This design was run with a modified .lib file in place of the original IHP SG13G2 PDK's. Gate delays, capacitances and power were changed (see the excerpt below), so these are not the results of the original IHP SG13G2. The PDK's .lef, .gds and wire RC files are unchanged.

**src/rtl/pe_row_pkg.sv**
```systemverilog
// ============================================================================
// Module      : pe_row_pkg
// Description : Shared state encoding and default widths for the PE-row
//               sequencer and its valid delay line.
// Revision    : 1.0 - initial release
// ============================================================================
`default_nettype none

package pe_row_pkg;

    localparam logic [2:0] S_IDLE     = 3'd0;
    localparam logic [2:0] S_LOAD_WGT = 3'd1;
    localparam logic [2:0] S_STREAM   = 3'd2;
    localparam logic [2:0] S_DRAIN    = 3'd3;
    localparam logic [2:0] S_DONE     = 3'd4;

    localparam int DEF_IFM_WIDTH    = 8;
    localparam int DEF_WEIGHT_WIDTH = 8;
    localparam int DEF_KERNEL_SIZE  = 3;
    localparam int STALL_W          = 16;

endpackage

`default_nettype wire

```
**src/rtl/pe_row_valid_pipe.sv**
```systemverilog
// ============================================================================
// Module      : pe_row_valid_pipe
// Description : Enabled DEPTH-deep valid-token shift register; tail_o marks
//               a psum column that is valid at the FIFO input.
// Revision    : 1.0 - initial release
// ============================================================================
`default_nettype none

module pe_row_valid_pipe #(
    parameter int DEPTH = 3
) (
    input  logic clk,
    input  logic rst,
    input  logic en_i,
    input  logic d_i,
    output logic tail_o
);

    logic [DEPTH-1:0] pipe_q;

    generate
        if (DEPTH == 1) begin : g_depth1
            always_ff @(posedge clk or posedge rst) begin
                if (rst) begin
                    pipe_q <= '0;
                end else if (en_i) begin
                    pipe_q <= d_i;
                end
            end
        end else begin : g_deep
            always_ff @(posedge clk or posedge rst) begin
                if (rst) begin
                    pipe_q <= '0;
                end else if (en_i) begin
                    pipe_q <= {pipe_q[DEPTH-2:0], d_i};
                end
            end
        end
    endgenerate

    assign tail_o = pipe_q[DEPTH-1];

endmodule

`default_nettype wire

```
**src/rtl/pe_row_seq.sv**
```systemverilog
// ============================================================================
// Module      : pe_row_seq
// Description : Upstream sequencer for a row-stationary PE row: loads the
//               kernel row, streams IFM samples, drains the pipeline and
//               raises FIFO wr_en only on valid output columns.
//               Optional: `define PE_ROW_SEQ_STALL_CNT_EN for stall counter.
// Revision    : 1.0 - initial release
// ============================================================================
`default_nettype none

module pe_row_seq
    import pe_row_pkg::*;
#(
    parameter int IFM_WIDTH    = DEF_IFM_WIDTH,
    parameter int WEIGHT_WIDTH = DEF_WEIGHT_WIDTH,
    parameter int KERNEL_SIZE  = DEF_KERNEL_SIZE,
    parameter int ROW_LEN      = 16,
    parameter int PIPE_LAT     = 3,
    parameter int CNT_WIDTH    = 5
) (
    input  logic                            clk,
    input  logic                            rst_n,
    input  logic                            start,
    input  logic                            wgt_valid,
    input  logic [KERNEL_SIZE*WEIGHT_WIDTH-1:0] wgt_in,
    output logic                            wgt_ready,
    input  logic                            ifm_valid,
    input  logic [IFM_WIDTH-1:0]            ifm_in,
    output logic                            ifm_ready,
    input  logic                            fifo_full,
    output logic                            set_wgt,
    output logic [KERNEL_SIZE*WEIGHT_WIDTH-1:0] wgt_o,
    output logic                            set_ifm,
    output logic                            set_reg,
    output logic [IFM_WIDTH-1:0]            ifm_o,
    output logic                            wr_en,
    output logic                            busy,
    output logic                            done,
    output logic [STALL_W-1:0]              stall_cnt
);

    localparam int                   BUB_W    = $clog2(PIPE_LAT + 1);
    localparam logic [BUB_W-1:0]     BUB_LAST = BUB_W'(PIPE_LAT);
    localparam logic [CNT_WIDTH-1:0] CNT_LAST = CNT_WIDTH'(ROW_LEN - 1);
    localparam logic [CNT_WIDTH-1:0] CNT_TOK  = CNT_WIDTH'(KERNEL_SIZE - 1);

    logic [2:0]                          state_q,   state_d;
    logic [CNT_WIDTH-1:0]                cnt_q,     cnt_d;
    logic [BUB_W-1:0]                    bub_q,     bub_d;
    logic                                pend_q,    pend_d;
    logic                                tok_q,     tok_d;
    logic                                set_wgt_q, set_wgt_d;
    logic [KERNEL_SIZE*WEIGHT_WIDTH-1:0] wgt_q,     wgt_d;
    logic [IFM_WIDTH-1:0]                ifm_q,     ifm_d;

    logic w_fire;
    logic w_hs;
    logic w_bub_issue;
    logic w_tail;

    // A pending strobe is held (not dropped) while the FIFO is full, so the
    // PE shift and any column write never happen against a full FIFO.
    assign w_fire      = pend_q & ~fifo_full;
    assign w_hs        = (state_q == S_STREAM) & ifm_valid & ~fifo_full;
    assign w_bub_issue = (state_q == S_DRAIN) & ~fifo_full & (bub_q != BUB_LAST);

    always_comb begin
        state_d   = state_q;
        cnt_d     = cnt_q;
        bub_d     = bub_q;
        pend_d    = pend_q & fifo_full;
        tok_d     = tok_q;
        set_wgt_d = 1'b0;
        wgt_d     = wgt_q;
        ifm_d     = ifm_q;
        case (state_q)
            S_IDLE: begin
                if (start) begin
                    state_d = S_LOAD_WGT;
                end
            end
            S_LOAD_WGT: begin
                if (wgt_valid) begin
                    wgt_d     = wgt_in;
                    set_wgt_d = 1'b1;
                    cnt_d     = '0;
                    state_d   = S_STREAM;
                end
            end
            S_STREAM: begin
                if (w_hs) begin
                    ifm_d  = ifm_in;
                    pend_d = 1'b1;
                    tok_d  = (cnt_q >= CNT_TOK);
                    cnt_d  = cnt_q + 1'b1;
                    if (cnt_q == CNT_LAST) begin
                        bub_d   = '0;
                        state_d = S_DRAIN;
                    end
                end
            end
            S_DRAIN: begin
                if (w_bub_issue) begin
                    ifm_d  = '0;
                    pend_d = 1'b1;
                    tok_d  = 1'b0;
                    bub_d  = bub_q + 1'b1;
                end else if ((bub_q == BUB_LAST) && !(pend_q && fifo_full)) begin
                    // Last bubble strobe fires this cycle; done follows it.
                    state_d = S_DONE;
                end
            end
            S_DONE: begin
                state_d = S_IDLE;
            end
            default: begin
                state_d = S_IDLE;
            end
        endcase
    end

    always_ff @(posedge clk or posedge rst_n) begin
        if (rst_n) begin
            state_q   <= S_IDLE;
            cnt_q     <= '0;
            bub_q     <= '0;
            pend_q    <= 1'b0;
            tok_q     <= 1'b0;
            set_wgt_q <= 1'b0;
            wgt_q     <= '0;
            ifm_q     <= '0;
        end else begin
            state_q   <= state_d;
            cnt_q     <= cnt_d;
            bub_q     <= bub_d;
            pend_q    <= pend_d;
            tok_q     <= tok_d;
            set_wgt_q <= set_wgt_d;
            wgt_q     <= wgt_d;
            ifm_q     <= ifm_d;
        end
    end

    pe_row_valid_pipe #(
        .DEPTH (PIPE_LAT)
    ) u_valid_pipe (
        .clk    (clk),
        .rst    (rst_n),
        .en_i   (w_fire),
        .d_i    (tok_q),
        .tail_o (w_tail)
    );

    assign wgt_ready = (state_q == S_LOAD_WGT);
    assign ifm_ready = (state_q == S_STREAM) & ~fifo_full;
    assign set_wgt   = set_wgt_q;
    assign wgt_o     = wgt_q;
    assign set_ifm   = w_fire;
    assign set_reg   = w_fire;
    assign ifm_o     = ifm_q;
    assign wr_en     = w_tail & w_fire;
    assign busy      = (state_q != S_IDLE);
    assign done      = (state_q == S_DONE);

`ifdef PE_ROW_SEQ_STALL_CNT_EN
    logic [STALL_W-1:0] stall_q;
    logic               w_stall;

    assign w_stall = ((state_q == S_STREAM) || (state_q == S_DRAIN)) &&
                     (fifo_full || ((state_q == S_STREAM) && !ifm_valid));

    always_ff @(posedge clk or posedge rst_n) begin
        if (rst_n) begin
            stall_q <= '0;
        end else if (start && (state_q == S_IDLE)) begin
            stall_q <= '0;
        end else if (w_stall && (stall_q != '1)) begin
            stall_q <= stall_q + 1'b1;
        end
    end

    assign stall_cnt = stall_q;
`else
    assign stall_cnt = '0;
`endif

endmodule

`default_nettype wire

```
**config.mk**
```make
export PLATFORM = ihp-sg13g2
export DESIGN_NAME = pe_row_seq
export DESIGN_NICKNAME = d
export VERILOG_FILES = /design/src/rtl/pe_row_pkg.sv /design/src/rtl/pe_row_valid_pipe.sv /design/src/rtl/pe_row_seq.sv
export SDC_FILE = /design/constraint.sdc
export NUM_CORES = 1
export LEC_CHECK = 0
export BUFFER_PORTS_ARGS = -buffer_cell sg13g2_buf_2
export CAP_MARGIN = 20
export CORE_MARGIN = 22
export CORE_UTILIZATION = 47
export CTS_BUF_LIST = sg13g2_buf_4 sg13g2_buf_8
export DETAILED_ROUTE_END_ITERATION = 7
export GPL_TIMING_DRIVEN = 0
export HOLD_SLACK_MARGIN = 0.05
export LIB_FILES = /design/modified/sg13g2_stdcell_typ_1p20V_25C.lib
export PLACE_DENSITY_LB_ADDON = 0.2
export SYNTH_ARGS = -nofsm -noshare
export SYNTH_HDL_FRONTEND = slang
export SYNTH_SLANG_ARGS = --single-unit
```
**constraint.sdc**
```tcl
create_clock -name clk -period 1.2 [get_ports clk]
set_input_delay 0.12 -clock clk [delete_from_list [all_inputs] [get_ports clk]]
set_output_delay 0.12 -clock clk [all_outputs]
set_load 0.05 [all_outputs]
```
**ihp-sg13g2_excerpts/config.mk**
```make
# From ihp-sg13g2/config.mk (excerpt)
# The design's config.mk overrides what is set with ?=.
export DONT_USE_CELLS += \
sg13g2_lgcp_1 \
sg13g2_sighold \
sg13g2_slgcp_1 \
sg13g2_dfrbp_2
export CORE_MARGIN ?= 17.5
export PLACE_DENSITY ?= 0.65
export MIN_ROUTING_LAYER    ?= Metal2
export MAX_ROUTING_LAYER    ?= Metal5
```
**ihp-sg13g2_excerpts/tech.lef**
```lef
# From ihp-sg13g2/lef/sg13g2_tech.lef (excerpt)
LAYER Metal2
  TYPE ROUTING ;
  DIRECTION VERTICAL ;
  PITCH 0.48 ;
  WIDTH 0.20 ;
END Metal2
LAYER Metal3
  TYPE ROUTING ;
  DIRECTION HORIZONTAL ;
  PITCH 0.42 ;
  WIDTH 0.20 ;
END Metal3
LAYER Metal4
  TYPE ROUTING ;
  DIRECTION VERTICAL ;
  PITCH 0.48 ;
  WIDTH 0.20 ;
END Metal4
LAYER Metal5
  TYPE ROUTING ;
  DIRECTION HORIZONTAL ;
  PITCH 0.42 ;
  WIDTH 0.20 ;
END Metal5
# From ihp-sg13g2/lef/sg13g2_stdcell.lef (excerpt)
SITE CoreSite
  CLASS CORE ;
  SIZE 0.48 BY 3.78 ;
END CoreSite
```
**ihp-sg13g2_excerpts/setRC.tcl**
```tcl
# From ihp-sg13g2/setRC.tcl (excerpt)
# Resistance in kohm and capacitance in pF, per um of wire. Final timing uses extracted values instead.
set_layer_rc -layer Metal2 -resistance 2.53519E-03 -capacitance 1.69121E-04
set_layer_rc -layer Metal3 -resistance 1.54329E-03 -capacitance 1.82832E-04
set_layer_rc -layer Metal4 -resistance 6.31424E-04 -capacitance 1.66454E-04
set_layer_rc -layer Metal5 -resistance 6.84051E-04 -capacitance 8.57431E-05
set_wire_rc -signal -resistance 2.07259E-03 -capacitance 1.73072E-04
set_wire_rc -clock -resistance 2.48603E-03 -capacitance 1.44812E-04
```
**ihp-sg13g2_excerpts/modified/cells.lib**
```liberty
/* Modified .lib (not the original IHP SG13G2 values) */
/* An excerpt, not the whole library; the values are the modified ones that the flow read. Cells:
   for some kinds of gate, the type with the most instances after synthesis of the first run. Some
   cells of the worst setup path after synthesis of the first run are included. Some of that path's
   arcs have their delay table, with only the index points near the path's slews and loads. Where
   several tables fit an arc's edges, the slowest sets its delay; tables that set no delay on this
   path are left out. Further tables are examples, with their first few index points only.
   Everything else is left out. */
/* /design/modified/sg13g2_stdcell_typ_1p20V_25C.lib (modified) */
library (sg13g2_stdcell_typ_1p20V_25C) {
  delay_model : table_lookup;
  capacitive_load_unit (1,pf);
  leakage_power_unit : "1pW";
  time_unit : "1ns";
  voltage_unit : "1V";
  nom_voltage : 1.2;
  power_lut_template (POWER_7x7ds1) {
    variable_1 : input_transition_time;
    variable_2 : total_output_net_capacitance;
  }
  lu_table_template (TIMING_DELAY_7x7ds1) {
    variable_1 : input_net_transition;
    variable_2 : total_output_net_capacitance;
  }
  power_lut_template (passive_POWER_7x1ds1) {
    variable_1 : input_transition_time;
  }
  cell (sg13g2_a21o_1) {
    area : 12.7008;
    cell_leakage_power : 126.637;
    pin (X) {
      direction : "output";
      function : "((A1*A2)+B1)";
      timing () {
        related_pin : "A1";
        timing_sense : positive_unate;
        timing_type : combinational;
        cell_rise (TIMING_DELAY_7x7ds1) {
          index_1 ("0.0186, 0.0966");
          index_2 ("0.001, 0.0234, 0.039");
          values ( \
            "0.0508843, 0.0954198, 0.123148", \
            "0.0734851, 0.118099, 0.145814" \
          );
        }
      }
    }
    pin (A1) {
      direction : "input";
      capacitance : 0.00323392;
      rise_capacitance : 0.00322488;
      fall_capacitance : 0.00324298;
    }
    pin (A2) {
      direction : "input";
      capacitance : 0.00334073;
      rise_capacitance : 0.00339315;
      fall_capacitance : 0.0032883;
    }
    pin (B1) {
      direction : "input";
      capacitance : 0.00313164;
      rise_capacitance : 0.00320819;
      fall_capacitance : 0.0030551;
    }
  }
  cell (sg13g2_and2_1) {
    area : 9.072;
    cell_leakage_power : 154.123;
    pin (X) {
      direction : "output";
      function : "(A*B)";
      timing () {
        related_pin : "B";
        timing_sense : positive_unate;
        timing_type : combinational;
        cell_rise (TIMING_DELAY_7x7ds1) {
          index_1 ("0.174, 0.3294, 0.6408");
          index_2 ("0.001, 0.0234, 0.039");
          values ( \
            "0.12286, 0.19369, 0.237393", \
            "0.153264, 0.226618, 0.270243", \
            "0.194895, 0.275986, 0.319144" \
          );
        }
      }
    }
    pin (A) {
      direction : "input";
      capacitance : 0.00274596;
      rise_capacitance : 0.00274792;
      fall_capacitance : 0.002744;
    }
    pin (B) {
      direction : "input";
      capacitance : 0.00273901;
      rise_capacitance : 0.00279666;
      fall_capacitance : 0.00268136;
    }
  }
  cell (sg13g2_buf_1) {
    area : 7.2576;
    cell_leakage_power : 95.9758;
    pin (X) {
      direction : "output";
      function : "A";
    }
    pin (A) {
      direction : "input";
      capacitance : 0.00235393;
      rise_capacitance : 0.00238444;
      fall_capacitance : 0.00232341;
    }
  }
  cell (sg13g2_buf_4) {
    area : 14.5152;
    pin (X) {
      direction : "output";
      function : "A";
      timing () {
        related_pin : "A";
        timing_sense : positive_unate;
        timing_type : combinational;
        cell_rise (TIMING_DELAY_7x7ds1) {
          index_1 ("0.0186, 0.0966, 0.174");
          index_2 ("0.001, 0.0936, 0.156");
          values ( \
            "0.0545643, 0.112783, 0.14668", \
            "0.0866727, 0.145803, 0.179523", \
            "0.109393, 0.170427, 0.204018" \
          );
        }
      }
    }
    pin (A) {
      direction : "input";
      capacitance : 0.00385024;
      rise_capacitance : 0.00401357;
      fall_capacitance : 0.00368691;
    }
  }
  cell (sg13g2_dfrbpq_1) {
    area : 48.9888;
    cell_leakage_power : 592.199;
    pin (Q) {
      direction : "output";
      function : "IQ";
      timing () {
        related_pin : "CLK";
        timing_sense : non_unate;
        timing_type : rising_edge;
        cell_rise (TIMING_DELAY_7x7ds1) {
          index_1 ("0.0186, 0.0966");
          index_2 ("0.001, 0.0234");
          values ( \
            "0.156312, 0.221556", \
            "0.193883, 0.259702" \
          );
        }
      }
    }
    pin (CLK) {
      direction : "input";
      capacitance : 0.0026312;
      rise_capacitance : 0.00282088;
      fall_capacitance : 0.00240989;
      internal_power () {
        rise_power (passive_POWER_7x1ds1) {
          index_1 ("0.0186, 0.0966");
          values ( \
            "0.0135876, 0.0131124" \
          );
        }
      }
    }
    pin (D) {
      direction : "input";
      capacitance : 0.00134864;
      rise_capacitance : 0.00133905;
      fall_capacitance : 0.00135823;
    }
    pin (RESET_B) {
      direction : "input";
      capacitance : 0.00483233;
      rise_capacitance : 0.00484176;
      fall_capacitance : 0.00482446;
    }
    ff (IQ,IQN) {
      clear : "RESET_B'";
      clocked_on : "CLK";
      next_state : "D";
    }
  }
  cell (sg13g2_inv_1) {
    area : 5.4432;
    cell_leakage_power : 56.7029;
    pin (Y) {
      direction : "output";
      function : "!(A)";
      timing () {
        related_pin : "A";
        timing_sense : negative_unate;
        timing_type : combinational;
        cell_fall (TIMING_DELAY_7x7ds1) {
          index_1 ("0.0186, 0.0966, 0.174");
          index_2 ("0.0234, 0.039");
          values ( \
            "0.040403, 0.0597005", \
            "0.065996, 0.0870699", \
            "0.0850612, 0.109856" \
          );
        }
      }
    }
    pin (A) {
      direction : "input";
      capacitance : 0.00329757;
      rise_capacitance : 0.00335708;
      fall_capacitance : 0.00323807;
    }
  }
  cell (sg13g2_mux2_1) {
    area : 18.144;
    cell_leakage_power : 231.559;
    pin (X) {
      direction : "output";
      function : "(!S*A0)+(S*A1)";
      timing () {
        related_pin : "S";
        timing_sense : negative_unate;
        timing_type : combinational;
        when : "(A0 * !A1)";
        cell_fall (TIMING_DELAY_7x7ds1) {
          index_1 ("0.0186, 0.0966");
          index_2 ("0.001, 0.0234, 0.039");
          values ( \
            "0.103955, 0.153513, 0.180608", \
            "0.128994, 0.178498, 0.205684" \
          );
        }
      }
      internal_power () {
        related_pin : "S";
        rise_power (POWER_7x7ds1) {
          index_1 ("0.0186, 0.0966, 0.174");
          index_2 ("0.001, 0.0234");
          values ( \
            "0.014069, 0.0146589", \
            "0.0139274, 0.0144874", \
            "0.0138791, 0.0143293" \
          );
        }
      }
    }
    pin (A0) {
      direction : "input";
      capacitance : 0.00350349;
      rise_capacitance : 0.00355699;
      fall_capacitance : 0.00344998;
    }
    pin (A1) {
      direction : "input";
      capacitance : 0.00363461;
      rise_capacitance : 0.00368789;
      fall_capacitance : 0.00358132;
    }
    pin (S) {
      direction : "input";
      capacitance : 0.00636339;
      rise_capacitance : 0.0064217;
      fall_capacitance : 0.00630508;
    }
  }
  cell (sg13g2_nand3_1) {
    area : 9.072;
    cell_leakage_power : 46.2079;
    pin (Y) {
      direction : "output";
      function : "!(A*B*C)";
      timing () {
        related_pin : "A";
        timing_sense : negative_unate;
        timing_type : combinational;
        cell_rise (TIMING_DELAY_7x7ds1) {
          index_1 ("0.0186, 0.0966");
          index_2 ("0.001, 0.0234, 0.039");
          values ( \
            "0.0212634, 0.0741914, 0.11008", \
            "0.0409142, 0.109865, 0.146908" \
          );
        }
      }
      internal_power () {
        related_pin : "C";
        rise_power (POWER_7x7ds1) {
          index_1 ("0.0186, 0.0966, 0.174");
          index_2 ("0.001, 0.0234, 0.039");
          values ( \
            "0.00372539, 0.00374427, 0.00368152", \
            "0.00338909, 0.00357526, 0.00356608", \
            "0.00348395, 0.00348592, 0.00353627" \
          );
        }
      }
    }
    pin (A) {
      direction : "input";
      capacitance : 0.00334053;
      rise_capacitance : 0.00338226;
      fall_capacitance : 0.00329881;
    }
    pin (B) {
      direction : "input";
      capacitance : 0.00349101;
      rise_capacitance : 0.0036133;
      fall_capacitance : 0.00336872;
    }
    pin (C) {
      direction : "input";
      capacitance : 0.00345584;
      rise_capacitance : 0.00359629;
      fall_capacitance : 0.00331538;
    }
  }
  cell (sg13g2_nor2_1) {
    area : 7.2576;
    cell_leakage_power : 92.8743;
    pin (Y) {
      direction : "output";
      function : "!(A+B)";
    }
    pin (A) {
      direction : "input";
      capacitance : 0.00437858;
      rise_capacitance : 0.00433754;
      fall_capacitance : 0.00441962;
    }
    pin (B) {
      direction : "input";
      capacitance : 0.00420345;
      rise_capacitance : 0.00430959;
      fall_capacitance : 0.00409729;
    }
  }
  cell (sg13g2_nor3_1) {
    area : 9.072;
    pin (Y) {
      direction : "output";
      function : "!(A+B+C)";
      timing () {
        related_pin : "A";
        timing_sense : negative_unate;
        timing_type : combinational;
        cell_rise (TIMING_DELAY_7x7ds1) {
          index_1 ("0.0186, 0.0966, 0.174");
          index_2 ("0.039, 0.0648, 0.108");
          values ( \
            "0.276135, 0.427144, 0.679963", \
            "0.294768, 0.446306, 0.699514", \
            "0.30945, 0.46104, 0.714307" \
          );
        }
      }
    }
    pin (A) {
      direction : "input";
      capacitance : 0.00433581;
      rise_capacitance : 0.00427699;
      fall_capacitance : 0.00439462;
    }
    pin (B) {
      direction : "input";
      capacitance : 0.00435205;
      rise_capacitance : 0.00433822;
      fall_capacitance : 0.00436591;
    }
    pin (C) {
      direction : "input";
      capacitance : 0.00417421;
      rise_capacitance : 0.0042857;
      fall_capacitance : 0.00406273;
    }
  }
  cell (sg13g2_o21ai_1) {
    area : 9.072;
    cell_leakage_power : 73.4512;
    pin (Y) {
      direction : "output";
      function : "!((A1+A2)*B1)";
      timing () {
        related_pin : "A1";
        timing_sense : negative_unate;
        timing_type : combinational;
        cell_rise (TIMING_DELAY_7x7ds1) {
          index_1 ("0.0186, 0.0966, 0.174");
          index_2 ("0.001, 0.0234, 0.039");
          values ( \
            "0.0441154, 0.147594, 0.218449", \
            "0.0629299, 0.168981, 0.240024", \
            "0.0751634, 0.187285, 0.258587" \
          );
        }
      }
    }
    pin (A1) {
      direction : "input";
      capacitance : 0.00401214;
      rise_capacitance : 0.00412237;
      fall_capacitance : 0.00390191;
    }
    pin (A2) {
      direction : "input";
      capacitance : 0.00397531;
      rise_capacitance : 0.00419777;
      fall_capacitance : 0.00375286;
    }
    pin (B1) {
      direction : "input";
      capacitance : 0.00381946;
      rise_capacitance : 0.00392655;
      fall_capacitance : 0.00371237;
    }
  }
  cell (sg13g2_or2_1) {
    area : 9.072;
    cell_leakage_power : 103.406;
    pin (X) {
      direction : "output";
      function : "(A+B)";
      timing () {
        related_pin : "A";
        timing_sense : positive_unate;
        timing_type : combinational;
        cell_rise (TIMING_DELAY_7x7ds1) {
          index_1 ("0.0186, 0.0966");
          index_2 ("0.001, 0.0234");
          values ( \
            "0.0417114, 0.0905323", \
            "0.0692125, 0.118421" \
          );
        }
      }
    }
    pin (A) {
      direction : "input";
      capacitance : 0.00333281;
      rise_capacitance : 0.00332006;
      fall_capacitance : 0.00334556;
    }
    pin (B) {
      direction : "input";
      capacitance : 0.00310111;
      rise_capacitance : 0.0031711;
      fall_capacitance : 0.00303111;
    }
  }
  cell (sg13g2_tielo) {
    area : 7.2576;
    cell_leakage_power : 45.1214;
    pin (L_LO) {
      direction : "output";
      function : "0";
    }
  }
}
```
The following results are with the modified .lib, not the original.
-- Word-level counts from Yosys, hierarchy flattened
Index checks and enable logic that the tools add are counted.
- register bits after elaboration: 48
- input bits: 38
- output and inout port bits: 56
- logic and storage cells: 72
- $add $sub $neg: 2
- order comparisons: 1
- equal/unequal tests: 14
- mux-type cells: 25
- bitwise operators: 9
- reductions and logical operators: 12
- operator list (kind ; count):
    two-way mux 3 bit ; 6
    two-way mux 8 bit ; 2
    case mux 8 bit (2 select lines) ; 1
    inequality test 2 bit, second input constant ; 6
    case mux 3 bit (4 select lines) ; 1
    two-way mux 5 bit ; 2
    case mux 5 bit (2 select lines) ; 1
    AND 1 bit ; 8
    == test 3 x 2 -> 1 bit, second input constant ; 2
    two-way mux 1 bit ; 6
    two-way mux 2 bit ; 3
    AND reduction 3 bit ; 2
    AND reduction 6 bit ; 1
    adder 5 x 1 -> 5 bit, second input constant ; 1
    == test 5 x 4 -> 1 bit, second input constant ; 1
    greater-or-equal comparator 5 x 2 -> 1 bit, second input constant ; 1
    inequality test 2 x 1 -> 1 bit, second input constant ; 2
    case mux 1 bit (2 select lines) ; 2
    case mux 2 bit (2 select lines) ; 1
    AND reduction 4 bit ; 1
    nonzero test 2 bit ; 2
    == test 3 x 1 -> 1 bit, second input constant ; 1
    == test 3 bit, second input constant ; 1
    zero test 3 bit ; 1
    7 further kinds ; 8

-- Longest topological paths before layout
Gate-level depths: netlist of the first run.
- word-level depth: 6
- mapped depth: 6
- gate-level depth less buffers: 4

-- Modules after synthesis
Synthesis of the first run repeated with hierarchy kept, for this count alone.
- cells, all modules: 194
- area, all modules: 4111.4 sq um
- by module, submodules not included (module ; times used ; cells each ; area an instance (sq um) ; sequential area each (sq um)):
    pe_row_seq ; 1 ; 187 ; 3904.6 ; 2204.5
    pe_row_valid_pipe ; 1 ; 7 ; 206.8 ; 147.0

-- Worst setup path before layout of the first run
OpenSTA, ideal clock, no wires.
- path type: register to register
- from: register state_q[0]
- to: register wgt_q[10] (netlist: wgt_o[10])
- library setup time: 0.120 ns
- arrival: 1.122 ns
- required time: 1.080 ns
- slack: -0.042 ns
- stages on the path, launching flop included: 7
- path buffers: 2
- period minus slack after synthesis: 1.242 ns
- cell sequence: dfrbpq_1 inv_1 nor3_1 and2_1 buf_4 buf_4 mux2_1
- word-level cells in the longest chain between the ends: 2
- RTL lines (element ; RTL line ; source):
    start: declaration ; pe_row_seq.sv:47 ; logic [2:0] state_q, state_d;
    start signal: assignment ; pe_row_seq.sv:133 ; state_q <= state_d;
    == test 3 x 1 -> 1 bit ; - ;
    net wgt_ready ; pe_row_seq.sv:26 ; output logic wgt_ready,
    AND reduction 2 bit (no line) ; - ;
    end signal: assignment ; pe_row_seq.sv:139 ; wgt_q <= wgt_d;
    end: declaration ; pe_row_seq.sv:53 ; logic [KERNEL_SIZE*WEIGHT_WIDTH-1:0] wgt_q, wgt_d;
The timed path passes the listed nets, and every way through them passes these cells.
A chain may end at the register's enable or synchronous reset.

-- Final worst setup path of the first run
- from: register state_q[2]
- to: register ifm_q[0] (netlist: ifm_o[0])
- word-level cells in the longest chain between the ends: 5
- elaborated cells between the ends (all ways): 11
- those cells by class: 4 x eq/ne; 1 x mux; 4 x bitwise; 2 x reduce/logical
- RTL lines (element ; RTL line ; source):
    == test 3 x 2 -> 1 bit, on equally long branches ; pe_row_seq.sv:65, pe_row_seq.sv:76, pe_row_seq.sv:64 ;
    AND 1 bit, on equally long branches (2 in a row) ; pe_row_seq.sv:65, pe_row_seq.sv:64 ;
    inequality test 2 bit (no line) ; - ;
    AND reduction 3 bit (no line) ; - ;
    end signal: assignment ; pe_row_seq.sv:140 ; ifm_q <= ifm_d;
    end: declaration ; pe_row_seq.sv:54 ; logic [IFM_WIDTH-1:0] ifm_q, ifm_d;
Several ways; a longest one is shown, not always the timed one.

-- Cells and area after synthesis of the first run, for the excerpt's cell types
- instances and area (cell ; count ; area of all instances (sq um)):
    dfrbpq_1 ; 48 ; 2351.5
    mux2_1 ; 31 ; 562.5
    buf_1 ; 18 ; 130.6
    nand3_1 ; 16 ; 145.2
    o21ai_1 ; 15 ; 136.1
    inv_1 ; 14 ; 76.2
    and2_1 ; 7 ; 63.5
    nor2_1 ; 6 ; 43.5
    a21o_1 ; 4 ; 50.8
    nor3_1 ; 4 ; 36.3
    buf_4 ; 3 ; 43.5
    or2_1 ; 2 ; 18.1
    tielo ; 1 ; 7.3
    types not in the excerpt (14) ; 33 ; 348.3
    all cells ; 202 ; 4013.4

-- Worst setup path after synthesis of the first run, arc by arc
OpenSTA, ideal clock, no wires.
- path type: register to register
- launch clock arrival: 0.0000 ns
- arcs (cell ; arc ; edges ; input transition (ns) ; output load (pF) ; arc delay (ns) ; arrival at the output (ns)):
    dfrbpq_1 ; CLK -> Q ; rise -> rise ; 0.0000 ; 0.0190 ; 0.1998 ; 0.1998
    inv_1 ; A -> Y ; rise -> fall ; 0.0864 ; 0.0253 ; 0.0652 ; 0.2650
    nor3_1 ; A -> Y ; fall -> rise ; 0.0516 ; 0.0528 ; 0.3649 ; 0.6299
    and2_1 ; B -> X ; rise -> rise ; 0.4540 ; 0.0040 ; 0.1802 ; 0.8101
    buf_4 ; A -> X ; rise -> rise ; 0.0418 ; 0.0401 ; 0.0888 ; 0.8990
    buf_4 ; A -> X ; rise -> rise ; 0.0438 ; 0.0642 ; 0.1049 ; 1.0038
    mux2_1 ; S -> X ; rise -> fall ; 0.0613 ; 0.0014 ; 0.1184 ; 1.1223
- arrival: 1.1223 ns
- required time: 1.0799 ns
- slack: -0.0424 ns

The following results are with the modified .lib, not the original.
==> key figures, run 1 <==
Routing
  – DRT antenna net count: 0
  – DRC viols: 0
  – Vias: 1673
  – Wire length per cell: 26.97 um
  – Iteration-0 DRC Markers: 77
  – Metal4 Wirelength: 102 um
  – Vias/cell: 5.261
  – DRT Metal2 WL: 4.261 mm
  – Detailed Routing Iterations Pass 1: 4
  – Wire length on Metal3: 4.214 mm
  – DRT Wirelength: 8.578 mm

Setup path
  – Crit path required time: 1250 ps
  – Crit Path Max Fanout: 8
  – R2R setup slack: 80 ps
  – Kind of critical path: flip-flop to flip-flop
  – Crit path launch: state_q[2]
  – Worst r2r src: state_q[2]
  – WP data arrival: 1160 ps
  – Crit path launch type: flip-flop
  – Crit. End Element: flip-flop

STA
  – Skew final: 4.136 ps
  – Slew Viols, Final: 0
  – Period utilisation layout: 93.01%
  – Pins over their fanout limit: 0
  – Least-Margin Pin Slew: 202.7 ps
  – Final Hold Fails: 0
  – Max_slew headroom: 91.92%
  – Setup violators final: 0
  – Setup tns final: 0 ps
  – Fmax: 896.0 MHz
  – Hold WS: 77.45 ps
  – Period minus WS final: 1116 ps
  – RSZ-0062 raised after global routing: no

CTS
  – Post-CTS Setup Bufs: 0
  – Worst-path clk slew: 30 ps
  – H-tree levels: 3
  – Total CTS buffers: 9
  – TritonCTS clock tree: done
  – Clock Sinks: 48
  – Skew-Pair Late Insertion Delay: 170 ps
  – Clk buf depth: 2
  – CTS root buf: buf_4
  – CTS Hold Buffers Added: 0
  – Resize count post-CTS: 3

Power and ir drop
  – Power Density: 1584 mW/mm^2
  – Pwr Total: 8.058 mW
  – Leak pwr: 194.7 nW
  – Worst IR Drop VDD: 10.54 mV

Synth
  – Seq/Total Area, Yosys: 58.59%
  – Synth cell types: 27
  – #FFs+latches synth: 48
  – Syn Area/Cell: 19.87 sq um
  – Synth Instances: 202
  – Synth warnings: 1
  – Netlist Area Pre-Place: 0.004013 sq mm

Worst hold path
  – HP Class: input port to flip-flop
  – Hold Crit Start: ifm_in[6]

Floorplanning
  – Row count: 24
  – Core footprint: 0.008361 sq mm
  – Die area: 0.01861 sq mm
  – Tapcells: 0
  – Die span in y: 136.4 um
  – Die W: 136.4 um
  – Starting Density: 48.00%
  – Num ports: 94

Final layout
  – # fillers: 438
  – Final core area utilization: 60.85%
  – Design area: 0.005088 sq mm
  – N_diodes: 0
  – Area Growth Syn to Fin: 26.76%
  – Nets: 358
  – Share of cells above drive strength 1: 32.08%

GRT
  – Vias in the first global route: 1816
  – Grt total ovfl: 0
  – Antenna violations before repair: 0
  – Global-route wire length before repair: 12.56 mm
  – Total track usage: 6.405%
  – Pin count of the biggest net entering global routing: 9

Run
  – Max-cap viol count: 0

Placement
  – Final GP Congestion: 0.5574
  – Post-DP HPWL: 6.986 mm
  – Placement Cell Area: 0.004935 sq mm
  – IO buf count: 76

Status
  – Outcome: finished, final reports clean
cells in the final DEF (no fill, tap or decap), drive strengths merged, types with 4 or more instances in the layout:
cell and instances:
nor4 4, buf 126, a21o 4, nand3 16, mux2 31, dfrbpq 48, nor2b 4, nor2 6
tielo 16, nand2b 4, o21ai 15, inv 14, nand2 7, and2 7, nor3 4
final cells by class:
class / instances / area, sq um / share of cell area, %
multi-input cells: 114 / 1368 / 26.89
repair buffers: 92 / 818.3 / 16.08
inverters: 14 / 76.20 / 1.498
flip-flops and latches: 48 / 2353 / 46.26
tie cells: 16 / 116.1 / 2.282
clock buffers: 9 / 130.6 / 2.568
plain buffers: 25 / 225.0 / 4.422
power by group:
part	switching (mW)	total [mW]	internal (mW)
clock network	0.317	0.663	0.345
registers	0.297	4.20	3.90
logic	1.81	3.20	1.39
total	2.43	8.06	5.63
flip-flops by register name (all words and copies together), names as in the netlist:
name and count:
u_valid_pipe.pipe_q 3, bub_q 2, pend_q 1, cnt_q 5, ifm_o 8, set_wgt 1
tok_q 1, wgt_o 24, state_q 3
through the flow:
step | cells | setup WS (ps)
floorplan | 217 | 143.6
global placement | 293 | 98.85
detailed placement | 309 | -44.30
CTS | 318 | 17.19
global route | 318 | 13.68
finish | 318 | 83.89
logic make-up after synthesis:
kind of cell | after synthesis | share of synthesized area (%)
other | 1 | 0.1808
AND/OR/NAND/NOR | 61 | 14.33
multiplexers | 31 | 14.01
AO/OA/AOI/OAI | 22 | 5.379
buffers and inverters | 39 | 7.505
flip-flops | 48 | 58.59
path summary, 6_finish.rpt:
path	endpoint	depth (start not counted)
worst max-delay path	ifm_o[0]	7
worst min-delay path	ifm_o[6]	3
worst max register to register	ifm_o[0]	7
worst min register to register	ifm_o[6]	2
max in group asynchronous	wgt_o[10]	6
min in group asynchronous	ifm_o[3]	4
per-layer routing:
metal   vias up  global-route usage, %  share of wire (%)
Metal2      726                  15.52                 50
Metal5        -                      0                  0
Metal4        0                      0                1.2
Metal3       17                  10.69                 49
Metal1      930                      -                  -
critical path, cell delays in order (launching register included):
cell and delay [ps]:
dfrbpq_2 230, nand2b_2 130, nor4_2 160, buf_4 140
buf_8 60, buf_1 140, nand3_1 100, o21ai_1 30
Yosys cell counts:
master / number / area (sq um)
nor2b_1: 4 / 36.29
tielo: 1 / 7.258
buf_2: 3 / 27.22
a21oi_1: 2 / 18.14
nand3_1: 16 / 145.2
nand3b_1: 2 / 25.40
nor4_1: 3 / 32.66
and3_1: 2 / 25.40
buf_8: 1 / 23.59
buf_1: 18 / 130.6
and2_1: 7 / 63.50
nand2b_1: 3 / 27.22
nand2_1: 7 / 50.80
nor3_1: 4 / 36.29
or2_1: 2 / 18.14
mux2_1: 31 / 562.5
o21ai_1: 15 / 136.1
nor2_1: 6 / 43.55
nand2b_2: 1 / 14.52
dfrbpq_1: 48 / 2351
nor4_2: 1 / 21.77
nand4_1: 2 / 21.77
buf_4: 3 / 43.55
or3_1: 1 / 12.70
inv_1: 14 / 76.20
a22oi_1: 1 / 10.85
a21o_1: 4 / 50.80
Note: power is estimated with default switching activity, not from simulation.
==> inputs of run 2 (changes only) <==
CTS_BUF_LIST = sg13g2_buf_16   (was sg13g2_buf_4 sg13g2_buf_8)
The following results are with the modified .lib, not the original.
==> run 2 against run 1 <==
  * Clock skew hardly changed
  * Global-route usage is 0.14 points higher
  * Wire length is 0.26% lower
  * Critical path depth is 1 lower
  * Largest power group unchanged
  * First-iteration DRC count is 38% lower
==> key figures, run 2 (synthesized netlist as in run 1, its figures left out) <==
Status
  – Outcome: finished, final reports clean

Routing
  – DRC viols: 0 (unchanged)
  – Vias: 1667 (-0.36%)
  – Vias/cell: 5.242 (-0.36%)
  – Detailed Routing Iterations Pass 1: 4 (unchanged)
  – Wire length per cell: 26.91 um (-0.26%)
  – Iteration-0 DRC Markers: 48 (-38%)
  – DRT Wirelength: 8.556 mm (-0.26%)
  – DRT antenna net count: 0 (unchanged)

GRT
  – Vias in the first global route: 1837 (+1.2%)
  – Pin count of the biggest net entering global routing: 9 (unchanged)
  – Antenna violations before repair: 0 (unchanged)
  – Grt total ovfl: 0 (unchanged)
  – Global-route wire length before repair: 12.63 mm (+0.57%)
  – Total track usage: 6.546% (+0.14 points)

STA
  – Pins over their fanout limit: 0 (unchanged)
  – Least-Margin Pin Slew: 203.0 ps (+0.3090 ps)
  – Setup violators final: 0 (unchanged)
  – Slew Viols, Final: 0 (unchanged)
  – RSZ-0062 raised after global routing: no
  – Skew final: 4.049 ps (-0.08718 ps)
  – Period utilisation layout: 92.90% (-0.10 points)
  – Fmax: 897.0 MHz (+0.11%)
  – Max_slew headroom: 91.90% (about the same)
  – Setup tns final: 0 ps (unchanged)
  – Period minus WS final: 1115 ps (-1.258 ps)
  – Final Hold Fails: 0 (unchanged)

Setup path
  – Crit path launch type: flip-flop
  – Worst r2r src: state_q[2]
  – WP data arrival: 990 ps (-170 ps)
  – Kind of critical path: flip-flop to output port
  – Crit path launch: state_q[1]
  – Crit. End Element: output port
  – Crit path required time: 1080 ps (-170 ps)
  – Crit Path Max Fanout: 8 (unchanged)

Power and ir drop
  – Leak pwr: 189.9 nW (-2.5%)
  – Power Density: 1717 mW/mm^2 (+8.4%)
  – Worst IR Drop VDD: 10.71 mV (+1.5%)

Final layout
  – Most common cell after layout, fill and taps aside: buf_2
  – Share of cells above drive strength 1: 31.45% (-0.63 points)
  – Design area: 0.005360 sq mm (+5.3%)
  – Nets: 358 (unchanged)
  – Area Growth Syn to Fin: 33.54%
  – N_diodes: 0 (unchanged)
  – Final core area utilization: 64.11% (+3.3 points)
  – Largest register FFs: 24 (unchanged)
  – Commonest cells after routing, fill and taps aside: buf_2, dfrbpq_1, mux2_1
  – Finished Layout Cells: 318 (unchanged)

Floorplanning
  – Die W: 136.4 um (unchanged)
  – Num ports: 94 (unchanged)
  – Tapcells: 0 (unchanged)
  – Die span in y: 136.4 um (unchanged)
  – Die area: 0.01861 sq mm (unchanged)
  – Starting Density: 48.00% (unchanged)
  – Core footprint: 0.008361 sq mm (unchanged)
  – Row count: 24 (unchanged)

Placement
  – Final GP Congestion: 0.5574 (unchanged)
  – Placed Cells: 309 (unchanged)
  – Post-DP HPWL: 6.986 mm (unchanged)
  – IO buf count: 76 (unchanged)
  – Placement Cell Area: 0.004935 sq mm (unchanged)

Run
  – Max-cap viol count: 0 (unchanged)

CTS
  – Total CTS buffers: 9 (unchanged)
  – CTS root buf: buf_16
  – Worst-path clk slew: 20 ps (about the same)
  – Skew-Pair Late Insertion Delay: 120 ps (-50 ps)
  – Post-CTS Setup Bufs: 0 (unchanged)
  – TritonCTS clock tree: done
  – Clk buf depth: 2 (unchanged)
  – Clock Sinks: 48 (unchanged)
  – H-tree levels: 3 (unchanged)

Worst hold path
  – HP Class: input port to flip-flop
  – Hold Crit Start: ifm_in[6]
==> run 2: changes by cell type in the layout (fill, tap and decap cells not counted) <==
| cell | change |
|---|---|
| dfrbpq_2 | -1 |
| nand2_1 | +1 |
| dfrbpq_1 | +1 |
| buf_16 | +9 |
| nand2_2 | -1 |
| buf_4 | -9 |
==> run 2: power by group <==
part           total (mW)  internal [mW]  switching [mW]
Clock                1.81           1.36           0.449
Combinational        3.19           1.38            1.81
Sequential           4.20           3.91           0.296
==> run 2: metrics by stage <==
stage / power [mW] / setup slack, ps / hold slack (ps)
after floorplan: 6.493 / 143.6 / 201.3
after global placement: 7.314 / 98.85 / 250.4
after detailed placement: 7.409 / -44.30 / 253.5
after CTS: 9.253 / 0.1645 / 120.2
after global routing: 9.540 / 14.80 / 125.2
final: 9.204 / 85.15 / 130.5
==> run 2: worst paths after layout <==
| kind | to | slack (ps) | cells past startpoint |
|---|---|---|---|
| max | ifm_ready | 90 | 6 |
| min | ifm_o[6] | 130 | 3 |
| max reg2reg | ifm_o[0] | 90 | 7 |
| min reg2reg | ifm_o[6] | 260 | 2 |
| max in group asynchronous | state_q[0] | 330 | 6 |
| min in group asynchronous | ifm_o[3] | 390 | 4 |
==> run 2: cell type report <==
type	instances	area (sq um)
Sequential cell	48	2351
Clock buffer	9	408.2
Buffer	25	225.0
Fill cell	420	3001
Multi-Input combinational cell	114	1364
Timing Repair Buffer	92	818.3
Tie cell	16	116.1
Inverter	14	76.20
==> run 2: worst max-delay path, cell delays in order (launching register included) <==
cell	delay, ps
dfrbpq_1	210
buf_2	90
buf_1	130
nor2b_2	150
nand2_1	120
nor2_1	50
buf_2	110
==> run 2: timing repair <==
item                                    4_1_cts  5_1_grt
gates resized for setup                       1        5
endpoints found under the setup margin        1       10
pin swaps                                     0        0
hold buffers                                  0        0
==> run 2: layer usage <==
metal   up-vias  routed length, um  track usage (%)
Metal4        0                 94                0
Metal2      718               4245            15.73
Metal1      933                  -                -
Metal3       16               4216            11.02
Metal5        -                  0                0
==> inputs of run 3 (changes only) <==
SLEW_MARGIN = 15   (was not set)
clock period = 1.3 ns   (was 1.2 ns; I/O delays follow)
The following results are with the modified .lib, not the original.
==> run 3 against run 2 <==
  * Sequential share of layout area increased by 0.18 points
  * Sequential power decreased by 7.6%
  * Power decreased by 7.8%
  * Largest power group unchanged
  * Highest routed layer unchanged
==> key figures, run 3 (synthesized netlist as in run 1, its figures left out) <==
Routing
  – Wire length per cell: 27.18 um (+1.0%)
  – Metal4 Wirelength: 70 um (-26%)
  – DRC viols: 0 (unchanged)
  – DRT Wirelength: 8.644 mm (+1.0%)
  – Wire length on Metal3: 4.158 mm (-1.4%)
  – DR top layer: Metal4
  – Vias: 1699 (+1.9%)
  – DRT antenna net count: 0 (unchanged)
  – Iteration-0 DRC Markers: 84 (+75%)
  – Detailed Routing Iterations Pass 1: 4 (unchanged)
  – DRT Metal2 WL: 4.416 mm (+4.0%)
  – Vias/cell: 5.343 (+1.9%)

STA
  – Period minus WS final: 1175 ps
  – Slew Viols, Final: 0 (unchanged)
  – Final setup margin: 125.5 ps (+40.32 ps)
  – Pins over their fanout limit: 0 (unchanged)
  – Setup tns final: 0 ps (unchanged)
  – RSZ-0062 raised after global routing: no
  – Setup violators final: 0 (unchanged)
  – Least-Margin Pin Slew: 214.5 ps (+11.50 ps)
  – Skew final: 3.016 ps (-1.034 ps)
  – Max_slew headroom: 91.45% (-0.46 points)
  – Final Hold Fails: 0 (unchanged)
  – Period utilisation layout: 90.35%
  – Fmax: 851.4 MHz

Final layout
  – Commonest cells after routing, fill and taps aside: buf_2, dfrbpq_1, buf_1
  – Final core area utilization: 63.85% (-0.26 points)
  – Nets: 358 (unchanged)
  – Area Growth Syn to Fin: 33.00%
  – Most common cell after layout, fill and taps aside: buf_2
  – # fillers: 418 (-0.48%)
  – Share of cells above drive strength 1: 29.87% (-1.6 points)
  – Finished Layout Cells: 318 (unchanged)
  – N_diodes: 0 (unchanged)
  – Largest register FFs: 24 (unchanged)

Floorplanning
  – Row count: 24 (unchanged)
  – Die area: 0.01861 sq mm (unchanged)
  – Starting Density: 48.00% (unchanged)
  – Die W: 136.4 um (unchanged)
  – Core footprint: 0.008361 sq mm (unchanged)
  – Die span in y: 136.4 um (unchanged)
  – Tapcells: 0 (unchanged)
  – Num ports: 94 (unchanged)

CTS
  – Resize count post-CTS: 0 (-1)
  – CTS root buf: buf_16
  – CTS Hold Buffers Added: 0 (unchanged)
  – Clock Sinks: 48 (unchanged)
  – Total CTS buffers: 9 (unchanged)
  – Post-CTS Setup Bufs: 0 (unchanged)
  – TritonCTS clock tree: done
  – Clk buf depth: 2 (unchanged)
  – H-tree levels: 3 (unchanged)
  – Skew-Pair Late Insertion Delay: 120 ps (about the same)
  – Worst-path clk slew: 20 ps (about the same)

Worst hold path
  – HP Class: input port to flip-flop
  – Hold Path Stages: 3 (unchanged)
  – Hold Crit Start: ifm_in[7]

Setup path
  – Cell family with most CP delay: simple AND/OR/NAND/NOR gates
  – Crit path launch type: flip-flop
  – CP peak stage delay: 200 ps (about the same)
  – Crit-path cells: buf_2, buf_1, nor2b_1, nand2_1, nor2_1, buf_2
  – Worst r2r src: state_q[0]
  – Critical path depth: 6 (unchanged)
  – Crit Path Max Fanout: 8 (unchanged)
  – Worst r2r path cells: 7 (unchanged)
  – Crit path required time: 1170 ps (+90 ps)
  – Kind of critical path: flip-flop to output port
  – Crit path launch: state_q[1]
  – Top cell by count, worst path: buf_2
  – Crit. End Element: output port
  – WP data arrival: 1040 ps (+50 ps)
  – CP bufs+invs: 3 (unchanged)
  – Crit-path slowest cell: dfrbpq_1

GRT
  – Global-route wire length before repair: 12.53 mm (-0.79%)
  – Vias in the first global route: 1841 (+0.22%)
  – Pin count of the biggest net entering global routing: 9 (unchanged)
  – Grt total ovfl: 0 (unchanged)
  – Total track usage: 6.473% (-0.073 points)
  – Antenna violations before repair: 0 (unchanged)

Placement
  – Placed Cells: 309 (unchanged)
  – IO buf count: 76 (unchanged)
  – Post-DP HPWL: 6.971 mm (-0.22%)
  – Final GP Congestion: 0.5172 (-7.2%)
  – Pre-CTS WS: 69.87 ps (+114.2 ps)

Power and ir drop
  – Leak pwr: 190.5 nW (+0.35%)
  – Worst IR Drop VDD: 16.54 mV (+54%)
  – Pwr Total: 8.484 mW (-7.8%)
  – Power Density: 1589 mW/mm^2 (-7.4%)

Status
  – Outcome: finished, final reports clean

Run
  – Max-cap viol count: 0 (unchanged)
## run 3: cell count changes in the layout (fill, tap and decap cells not counted)
| cell | before | now |
|---|---|---|
| nor2b_2 | 1 | 0 |
| buf_2 | 82 | 80 |
| buf_4 | 4 | 3 |
| nor3_2 | 1 | 0 |
| nor2b_1 | 3 | 4 |
| buf_1 | 30 | 33 |
| nor3_1 | 3 | 4 |
## run 3: per-stage QoR
stage	hold WS [ps]	cell area [sq um]
3_5_place_dp	255.3	4928
4_1_cts	132.4	5336
3_3_place_gp	251.2	4812
5_1_grt	141.4	5338
2_1_floorplan	211.3	4122
6_report	142.2	5338
## run 3: worst register-to-register path, stage by stage (launching register included)
cell	delay, ps
dfrbpq_1	230
inv_1	90
nor3_1	100
and2_1	110
buf_4	90
buf_4	80
buf_1	170
mux2_1	160
## run 3: layer usage
layer	track usage, %	up-vias
Metal1	-	934
Metal2	15.60	753
Metal3	10.86	12
Metal4	0	0
Metal5	0	-
## run 3: power breakdown
group / switching (mW) / total (mW) / internal (mW)
registers: 0.268 / 3.88 / 3.61
logic: 1.67 / 2.92 / 1.26
clock network: 0.428 / 1.69 / 1.26
## run 3: worst paths after layout
path | end | slack, ps
worst min register to register | ifm_o[7] | 260
worst max register to register | wgt_o[6] | 150
min in group asynchronous | state_q[0] | 380
max in group asynchronous | wgt_o[3] | 710
worst max-delay path | ifm_ready | 130
worst min-delay path | ifm_o[7] | 140
## run 3: layout make-up
| type | count | area, sq um | share of cell area [%] |
|---|---|---|---|
| multi-input cells | 114 | 1354 | 25.36 |
| tie cells | 16 | 116.1 | 2.175 |
| plain buffers | 25 | 225.0 | 4.215 |
| clock buffers | 9 | 408.2 | 7.648 |
| repair buffers | 92 | 807.4 | 15.13 |
| flip-flops and latches | 48 | 2351 | 44.05 |
| inverters | 14 | 76.20 | 1.428 |
